$ cat config.mk
export PLATFORM = asap7
export DESIGN_NAME = class_hvec_mem
export DESIGN_NICKNAME = d
export VERILOG_FILES = /design/src/rtl/hdc_mem_pkg.sv /design/src/rtl/hvec_frame_ram.sv /design/src/rtl/class_hvec_mem.sv
export SDC_FILE = /design/constraint.sdc
export NUM_CORES = 2
export LEC_CHECK = 0
export ABC_AREA = 1
export BUFFER_PORTS_ARGS = -buffer_cell BUFx4_ASAP7_75t_R
export CAP_MARGIN = 25
export CORE_MARGIN = 0.5
export CORE_UTILIZATION = 55
export CORNER = TC
export DETAILED_ROUTE_END_ITERATION = 10
export PLACE_DENSITY_LB_ADDON = 0.08
export SYNTH_ARGS = -nofsm -noshare
export SYNTH_HDL_FRONTEND = slang
export SYNTH_SLANG_ARGS = --single-unit
export TNS_END_PERCENT = 10
$ cat constraint.sdc
# times in ps, capacitances in fF
create_clock -name clk -period 740 [get_ports clk]
set_input_delay 37 -clock clk [delete_from_list [all_inputs] [get_ports clk]]
set_output_delay 37 -clock clk [all_outputs]
set_load 1 [all_outputs]
$ cat src/rtl/hdc_mem_pkg.sv
// Shared definitions for the class hypervector memory.
// Holds the command op encoding, the controller state enum and a
// width helper that never returns zero.
package hdc_mem_pkg;

  typedef enum logic [1:0] {
    OP_READ  = 2'd0,
    OP_WRITE = 2'd1,
    OP_CLEAR = 2'd2,
    OP_NOP   = 2'd3
  } op_e;

  typedef enum logic [1:0] {
    ST_IDLE = 2'd0,
    ST_RD   = 2'd1,
    ST_WR   = 2'd2
  } state_e;

  // Index width for n entries, at least one bit.
  function automatic int unsigned clog2_min1(input int unsigned n);
    int unsigned w;
    w = 1;
    if (n > 1) w = $clog2(n);
    return w;
  endfunction

endpackage

$ cat src/rtl/hvec_frame_ram.sv
// Single-port frame storage with synchronous read.
// Ports: clk; we/wdata write at addr; re loads rdata from addr
// (rdata holds when re is low). Contents are not reset.
module hvec_frame_ram #(
  parameter int unsigned FRAME_W = 64,
  parameter int unsigned DEPTH   = 24,
  parameter int unsigned ADDR_W  = 5
) (
  input  logic               clk,
  input  logic               we,
  input  logic               re,
  input  logic [ADDR_W-1:0]  addr,
  input  logic [FRAME_W-1:0] wdata,
  output logic [FRAME_W-1:0] rdata
);

  logic [FRAME_W-1:0] mem [DEPTH];

  // Plain RAM template so large arrays map onto memory macros.
  always_ff @(posedge clk) begin
    if (we) mem[addr] <= wdata;
    if (re) rdata <= mem[addr];
  end

endmodule

$ cat src/rtl/class_hvec_mem.sv
// Writable class hypervector store.
// Ports: cmd_* selects READ/WRITE/CLEAR/NOP per class (cmd_err flags an
// out-of-range class); wr_* streams frames in; rd_* streams frames out
// with frame index, last and empty flags; busy and class_vld report status.
module class_hvec_mem
  import hdc_mem_pkg::*;
#(
  parameter  int unsigned FRAME_W   = 64,
  parameter  int unsigned N_FRAMES  = 3,
  parameter  int unsigned N_CLASSES = 8,
  localparam int unsigned CLS_W     = clog2_min1(N_CLASSES),
  localparam int unsigned FRM_W     = clog2_min1(N_FRAMES)
) (
  input  logic                 clk,
  input  logic                 rst_n,
  input  logic                 cmd_valid,
  output logic                 cmd_ready,
  input  logic [1:0]           cmd_op,
  input  logic [CLS_W-1:0]     cmd_class,
  output logic                 cmd_err,
  input  logic                 wr_valid,
  output logic                 wr_ready,
  input  logic [FRAME_W-1:0]   wr_data,
  output logic                 rd_valid,
  input  logic                 rd_ready,
  output logic [FRAME_W-1:0]   rd_data,
  output logic [FRM_W-1:0]     rd_frame,
  output logic                 rd_last,
  output logic                 rd_empty,
  output logic                 busy,
  output logic [N_CLASSES-1:0] class_vld
);

  localparam int unsigned      DEPTH    = N_CLASSES * N_FRAMES;
  localparam int unsigned      ADDR_W   = clog2_min1(DEPTH);
  localparam logic [FRM_W-1:0] LAST_IDX = FRM_W'(N_FRAMES - 1);

  state_e             state_q, state_d;
  logic [FRM_W-1:0]   idx_q;
  logic [CLS_W-1:0]   cls_q;
  logic               rd_empty_q;
  logic [FRAME_W-1:0] ram_q;

  logic               cmd_fire, cmd_bad, cmd_ok;
  logic               idx_last, rd_fire, wr_fire;
  logic               ram_re;
  logic [CLS_W-1:0]   addr_cls;
  logic [FRM_W-1:0]   addr_frm;
  logic [ADDR_W-1:0]  ram_addr;

  assign cmd_fire = cmd_valid && (state_q == ST_IDLE);
  assign cmd_bad  = 32'(cmd_class) >= N_CLASSES;
  assign cmd_ok   = cmd_fire && !cmd_bad;
  assign idx_last = (idx_q == LAST_IDX);
  assign rd_fire  = (state_q == ST_RD) && rd_ready;
  assign wr_fire  = (state_q == ST_WR) && wr_valid;

  // State register.
  always_ff @(posedge clk or negedge rst_n) begin
    if (!rst_n) state_q <= ST_IDLE;
    else        state_q <= state_d;
  end

  // Next-state logic.
  always_comb begin
    state_d = state_q;
    unique case (state_q)
      ST_IDLE: begin
        if (cmd_ok && (cmd_op == OP_READ))  state_d = ST_RD;
        if (cmd_ok && (cmd_op == OP_WRITE)) state_d = ST_WR;
      end
      ST_RD:   if (rd_fire && idx_last) state_d = ST_IDLE;
      ST_WR:   if (wr_fire && idx_last) state_d = ST_IDLE;
      default: state_d = ST_IDLE;
    endcase
  end

  // Outputs decoded from registered state; read data masked when empty.
  always_comb begin
    cmd_ready = 1'b0;
    wr_ready  = 1'b0;
    rd_valid  = 1'b0;
    busy      = 1'b1;
    rd_data   = '0;
    rd_frame  = idx_q;
    rd_last   = 1'b0;
    rd_empty  = rd_empty_q;
    unique case (state_q)
      ST_IDLE: begin
        cmd_ready = 1'b1;
        busy      = 1'b0;
      end
      ST_RD: begin
        rd_valid = 1'b1;
        rd_last  = idx_last;
        if (!rd_empty_q) rd_data = ram_q;
      end
      ST_WR:   wr_ready = 1'b1;
      default: busy = 1'b0;
    endcase
  end

  // RAM address: frame 0 of the commanded class when idle, the next frame
  // while reading (prefetch on handshake), the current frame while writing.
  always_comb begin
    addr_cls = cls_q;
    addr_frm = idx_q;
    if (state_q == ST_IDLE) begin
      addr_cls = cmd_class;
      addr_frm = '0;
    end else if (state_q == ST_RD) begin
      addr_frm = idx_q + FRM_W'(1);
    end
  end

  assign ram_addr = ADDR_W'(32'(addr_cls) * N_FRAMES + 32'(addr_frm));
  assign ram_re   = (cmd_ok && (cmd_op == OP_READ)) || (rd_fire && !idx_last);

  // Frame index, target class, empty flag and per-class valid bits.
  always_ff @(posedge clk or negedge rst_n) begin
    if (!rst_n) begin
      idx_q      <= '0;
      cls_q      <= '0;
      rd_empty_q <= 1'b0;
      class_vld  <= '0;
      cmd_err    <= 1'b0;
    end else begin
      cmd_err <= cmd_fire && cmd_bad;
      if (cmd_ok) begin
        unique case (cmd_op)
          OP_READ: begin
            cls_q      <= cmd_class;
            idx_q      <= '0;
            rd_empty_q <= !class_vld[cmd_class];
          end
          OP_WRITE: begin
            cls_q                <= cmd_class;
            idx_q                <= '0;
            class_vld[cmd_class] <= 1'b0;
          end
          OP_CLEAR: class_vld[cmd_class] <= 1'b0;
          default: ;
        endcase
      end
      if (rd_fire || wr_fire) begin
        idx_q <= idx_last ? '0 : idx_q + FRM_W'(1);
      end
      // Class becomes readable only once its final frame has landed.
      if (wr_fire && idx_last) class_vld[cls_q] <= 1'b1;
    end
  end

  hvec_frame_ram #(
    .FRAME_W (FRAME_W),
    .DEPTH   (DEPTH),
    .ADDR_W  (ADDR_W)
  ) u_ram (
    .clk   (clk),
    .we    (wr_fire),
    .re    (ram_re),
    .addr  (ram_addr),
    .wdata (wr_data),
    .rdata (ram_q)
  );

endmodule

# Word level (Yosys, flattened, before mapping)
# Memories as Yosys holds them, arrays and structs flattened. A register that Yosys moved wholly into a read port is not among the register bits.
# Cells that the tools add are included.
word_totals:
  reg_bits: 16
  latch_bits: 0
  mem_bits_rw: 1536
  mem_bits_ro: 0
  out_inout_bits: 81
  wordCells: 79
  memories: 1
op_classes:
  addsub: 2
  multipliers: 1
  div_mod_pow: 0
  magnitude_cmp: 4
  eq_ne: 8
  n_shift: 0
  n_mux: 30
  bitwise_logic: 3
  reduce_logical: 25
memory_table:
  columns: ["memory", "words", "width", "read_ports", "rd_clocked_by_memory_dff", "wr", "line", "text"]
  rows:
  - ["u_ram.mem", 24, 64, 1, 1, 1, "hvec_frame_ram.sv:17", "logic [FRAME_W-1:0] mem [DEPTH];"]
op_table:
  columns: ["operator", "n"]
  rows:
  - ["64-bit two-way mux", 2]
  - ["8-bit two-way mux", 3]
  - ["2-bit two-way mux", 10]
  - ["1-bit logical AND", 10]
  - ["1-bit two-way mux", 10]
  - ["8-bit AND", 1]
  - ["3-bit by 4-bit < comparator with 1-bit output, second input constant", 2]
  - ["8-bit NOT", 1]
  - ["8-bit OR", 1]
  - ["1-bit demux with 3-bit select", 2]
  - ["2-bit == test, second input constant", 3]
  - ["3-bit by 1-bit >= comparator with 1-bit output, second input constant", 2]
  - ["2-bit one-hot mux with 3 select lines", 1]
  - ["2-bit AND reduction", 3]
  - ["2-bit OR reduction", 3]
  - ["5-bit by 2-bit adder with 5-bit output", 1]
  - ["3-bit by 2-bit multiplier with 5-bit output, second input constant", 1]
  - ["2-bit by 1-bit == test with 1-bit output, second input constant", 2]
  - ["2-bit logical NOT", 2]
  - ["2-bit nonzero test", 2]
  - ["1-bit binary-select mux with 3-bit select", 1]
  - ["3-bit two-way mux", 1]
  - ["3-bit by 1-bit inequality test with 1-bit output, second input constant", 1]
  - ["3-bit AND reduction", 1]
  - ["other kinds (5)", 7]

# Depth between registers and ports, before layout
logic_depth:
  word_depth: 10
  depth_mapped: 19

# Hierarchy
# A second synthesis with hierarchy kept.
hier_totals:
  hier_cells: 9261
  hier_area_um2: 1141.293
by_module_without_submodules:
  columns: ["module", "n_inst", "cells_per_inst", "area_per_inst_um2", "seq_area_each_um2"]
  rows:
  - ["hvec_frame_ram", 1, 9031, 1115.151, 466.560]
  - ["class_hvec_mem", 1, 230, 26.142, 6.065]

# Worst setup path before layout
# No wires, ideal clock.
synth_timing:
  kind: "register -> register"
  from: "register idx_q[0] (netlist: rd_frame[0])"
  to: "register u_ram.rdata[38] (read register of u_ram.mem)"
  arrival_ps: 600.2
  required_ps: 719.4
  setup_slack_ps: 119.2
  path_stages_with_launch: 18
  n_path_buf: 3
  period_less_slack_ps: 620.8
  path_cell_list: "DFFASRHQNx1 INVx1 NOR2x1 INVx1 AO21x1 OA21x2 FAx1 INVx1 NOR2x1 FAx1 INVx1 BUFx2 BUFx2 BUFx2 OAI21x1 AOI21x1 OAI21x1 AOI21x1"
synth_between:
  elab_chain_len: 4
  elab_cells_between_ends: 8
synth_rtl:
  columns: ["element", "line", "text"]
  rows:
  - ["start, declared", "class_hvec_mem.sv:39", "logic [FRM_W-1:0] idx_q;"]
  - ["start signal, assigned", "class_hvec_mem.sv:146", "idx_q <= idx_last ? '0 : idx_q + FRM_W'(1);"]
  - ["2-bit by 1-bit adder with 2-bit output / 2-bit == test (equally long branches)", "class_hvec_mem.sv:112, class_hvec_mem.sv:54", null]
  - ["2-bit two-way mux / 1-bit logical NOT (equally long branches)", "class_hvec_mem.sv:111, class_hvec_mem.sv:117", null]
  - ["2-bit two-way mux / 1-bit logical AND (equally long branches)", "class_hvec_mem.sv:108, class_hvec_mem.sv:117", null]
  - ["5-bit by 2-bit adder with 5-bit output / 1-bit logical OR (equally long branches)", "class_hvec_mem.sv:116, class_hvec_mem.sv:117", null]
  - ["end, declared", "hvec_frame_ram.sv:14", "output logic [FRAME_W-1:0] rdata"]
# Several ways; a longest one is shown, not always the timed one.
# A chain may end at the register's enable or synchronous reset.

# Worst setup path after layout
layout_timing:
  from: "register idx_q[0] (netlist: rd_frame[0])"
  to: "memory u_ram.mem[13][5]"
layout_between:
  elab_chain_len: 4
layout_rtl:
  columns: ["element", "line", "text"]
  rows:
  - ["2-bit by 1-bit adder with 2-bit output", "class_hvec_mem.sv:112", "addr_frm = idx_q + FRM_W'(1);"]
  - ["2-bit two-way mux *", "class_hvec_mem.sv:111", "end else if (state_q == ST_RD) begin"]
  - ["2-bit two-way mux *", "class_hvec_mem.sv:108", "if (state_q == ST_IDLE) begin"]
  - ["5-bit by 2-bit adder with 5-bit output *", "class_hvec_mem.sv:116", "assign ram_addr = ADDR_W'(32'(addr_cls) * N_FRAMES + 32'(addr_frm));"]
  - ["end, declared", "hvec_frame_ram.sv:17", null]
# Every way passes the cells marked *; elsewhere a longest branch is shown, timed or not.

==> metrics.md <==
| Metric | Value |
|---|---|
| Worst-Margin Slew | `around 270 ps` |
| Detailed Route Iter0 Violations | `1442` |
| CTS buffer count | `slightly above 90` |
| Area growth from synthesis to layout | `4.946%` |
| Share of the synthesized area in compound gates (AO/OA/AOI/OAI) | `0.2665` |
| Top fanout value on the critical path | `42` |
| Initial Util | `0.5528` |
| Number of synthesis warnings | `1` |
| Most common cell after layout, fill and taps aside | `DFFHQNx1` |
| M3 wirelength from detailed routing | `~15000 um` |
| Fin Setup TNS | `0 ps` |
| Critical path type | `flop to flop` |
| Hold Path Origin | `wr_data[17]` |
| Most used flip-flop cell after synthesis | `DFFHQNx1` |
| Count of different cell masters after synthesis | `35` |
| Clk root buf | `BUFx16f` |
| Slack of the worst reg-to-reg path | `25 ps` |
| Xor and xnor area share after synthesis | `0.0005307` |
| Share of async-settable or async-resettable flops after synthesis | `0.009901` |
| Worst path required time | `about 800 ps` |
| Core Box Area | `2187 um^2` |
| Run status | `finished, final reports clean` |
| Maximum number of pins on one net before global-route repair | `82` |
| Die height | `47.88 um` |
| Level count of the clock H-tree | `3` |
| WP data arrival | `~800 ps` |
| First-pass GRT wire length | `between 40000 and 50000 um` |
| CTS max path bufs | `3` |
| Final hold viol count | `0` |
| Fin Clk Skew | `~14 ps` |
| Global-route usage over all layers | `0.1534` |
| Destination of the worst hold path | `u_ram.mem[16][17]` |
| Finished Core Util | `0.5801` |
| Main combinational cell family by area after synthesis | `compound AO/OA/AOI/OAI gates` |
| Mean post-synth cell area | `0.1213 um^2` |
| Row Count | `~170` |
| Adder-cell share of the synthesized area | `0.0003377` |
| Number of max-cap violations | `0` |
| Die footprint | `between 2000 and 2500 um^2` |
| Count of buffers from port buffering | `153` |
| Routed WL | `approximately 30000 um` |
| Number of setup buffers added after CTS | `0` |
| Sum of net half-perimeters after detailed placement | `around 18000 um` |
| M2 wire length | `about 12000 um` |
| Beginning of the critical path | `rd_frame[0]` |
| Critical Path Source Type | `flop` |
| Most frequent cells in the layout | `DFFHQNx1, AO21x1, NAND2x1` |
| Io pins | `155` |
| Number of flip-flops and latches in the synthesized netlist | `about 1600` |
| Via Count | `83700` |
| TritonCTS clock tree | `done` |
| Die extent in x | `between 40 and 50 um` |
| Post-DR wirelength/cell | `~2.9 um` |
| Period utilisation layout | `0.9656` |
| Type of destination of the critical path | `flop` |
| Minimum clock period | `714.6 ps` |
| DRT Pass-1 Iters | `7` |
| Clock network latency to the later pin of the worst-skew pair | `roughly 110 ps` |
| Vias per Instance | `~8.1` |
| Amount of wire on M4 after detailed routing | `3186 um` |
| Class of the tightest hold or removal check | `primary input to flop` |
| Terminus of the critical flop-to-flop path | `u_ram.mem[13][5]` |
| Cell area after synthesis | `about 1200 um^2` |
| Final Slew Violations | `0` |
| R2R cell count | `16` |
| DR top layer | `M6` |
| Diodes inserted | `0` |
| Clock sink count | `1616` |
| Vias in the first global route | `73020` |
| Simple-gate share of the synthesized area | `0.2464` |
| RSZ-0062 raised after global routing | `false` |
| Post-CTS Resized | `0` |
| Fraction of the yosys area taken by sequential cells | `0.3910` |
| Worst slew margin relative to its limit | `0.1414` |
| Cell count after synthesis | `9962` |
| Post-layout instance area | `around 1300 um^2` |
| Residual antenna-violating net count after detailed routing | `0` |
| Peak clock frequency supported by timing | `~1.4 GHz` |
| Clock-pin slew on the worst setup and hold paths | `around 21 ps` |
| Worst flop-to-flop path startpoint | `rd_frame[0]` |
| Placed instance area | `1204 um^2` |
| Fraction of final layout cells sized beyond drive strength 1 | `0.1120` |
| Overall overflow remaining after global route | `0` |
| Worst hold path depth | `4` |
| Setup violations, final | `0` |
| Post-layout net count | `slightly below 10000` |
| RePlAce Congestion | `approximately 0.57` |
| Remaining DRCs | `0` |
[final cells by class]
type,instances,area [um^2]
clock inverters,16,1.837
tie cells,17,0.7436
clock buffers,149,50.17
multi-input cells,6417,621.2
flip-flops and latches,1616,472.6
fillers,11610,918.2
well taps,433,12.63
inverters,1051,46.13
repair buffers,612,63.34
[critical path: stages, from the launching register on]
cell and delay (ps):
DFFASRHQNx1 78, INVx1 39, NOR2x1 31, INVx1 17, AO21x1 19, OA21x2 26, FAx1 58, INVx1 31
NOR2x1 23, FAx1 98, BUFx3 40, INVx4 25, AND3x1 45, NAND2x1 23, BUFx6f 31, NAND2x1 32
OA21x2 26
[registers in the layout, indices dropped and copies added, names as in the netlist]
signal / cells
class_vld: 8
cls_q: 3
rd_empty: 1
rd_frame: 2
state_q: 2
u_ram.mem: 1536
u_ram.rdata: 64
[through the flow]
stage,setup WS (ps),hold WS (ps),instances
6_report,25.45,16.39,10310
5_1_grt,8.187,8.524,10310
4_1_cts,43.90,0.04022,10310
3_5_place_dp,53.75,44.60,9973
3_3_place_gp,59.94,44.68,9973
2_1_floorplan,119.2,15.84,9977
[worst max path at each step]
stage	cells past startpoint	end
floorplan	17	u_ram.rdata[38]
global placement	17	u_ram.mem[13][16]
detailed placement	17	u_ram.mem[12][16]
CTS	17	u_ram.mem[13][16]
global route	16	u_ram.mem[13][5]
finish	16	u_ram.mem[13][5]
[per-layer routing]
layer,up-vias,GRT usage
M4,412,0.03085
M7,-,0
M6,0,0.0005391
M3,4695,0.3167
M1,31310,-
M2,47270,0.3804
M5,8,0.01761
[timing repair]
item | in CTS | in global routing
endpoints found under the hold margin | 678 | 0
hold buffers | 173 | 0
setup endpoints to repair | 0 | 0
[Yosys cell counts, types with 2 or more instances]
library cell | number | share of area
XOR2x2 | 2 | 0.00027
AOI21x1 | 789 | 0.076
NAND2x2 | 3 | 0.00036
OA211x2 | 4 | 0.00039
INVx2 | 5 | 0.00024
NAND2x1 | 1420 | 0.10
BUFx5 | 17 | 0.0016
FAx1 | 2 | 0.00034
DFFHQNx1 | 1600 | 0.39
BUFx4f | 20 | 0.0019
AND3x1 | 206 | 0.015
OR2x2 | 3 | 0.00022
XNOR2x2 | 2 | 0.00027
OAI21x1 | 606 | 0.058
INVx1 | 1046 | 0.038
BUFx3 | 89 | 0.0064
NOR2x1 | 1347 | 0.097
AND3x2 | 2 | 0.00017
BUFx6f | 22 | 0.0027
OR3x1 | 34 | 0.0025
BUFx2 | 707 | 0.043
NOR3x1 | 37 | 0.0049
BUFx4 | 21 | 0.0018
AO21x1 | 1496 | 0.11
NAND3x1 | 156 | 0.021
OA21x2 | 273 | 0.023
AND2x2 | 30 | 0.0022
DFFASRHQNx1 | 16 | 0.0050
[cells by family (layout without fill, tap and decap cells)]
family          after synthesis  in the layout
other cells                   2             17
xor+xnor                      4              4
compound gates             3170           3170
buf+inv                    1927           1828
flops                      1616           1616
fa+ha+maj                     2              2
simple gates               3241           3241
Power is left out: the tool's default activity adds up to more than one toggle a clock period on the data nets, which glitch-free logic cannot reach.
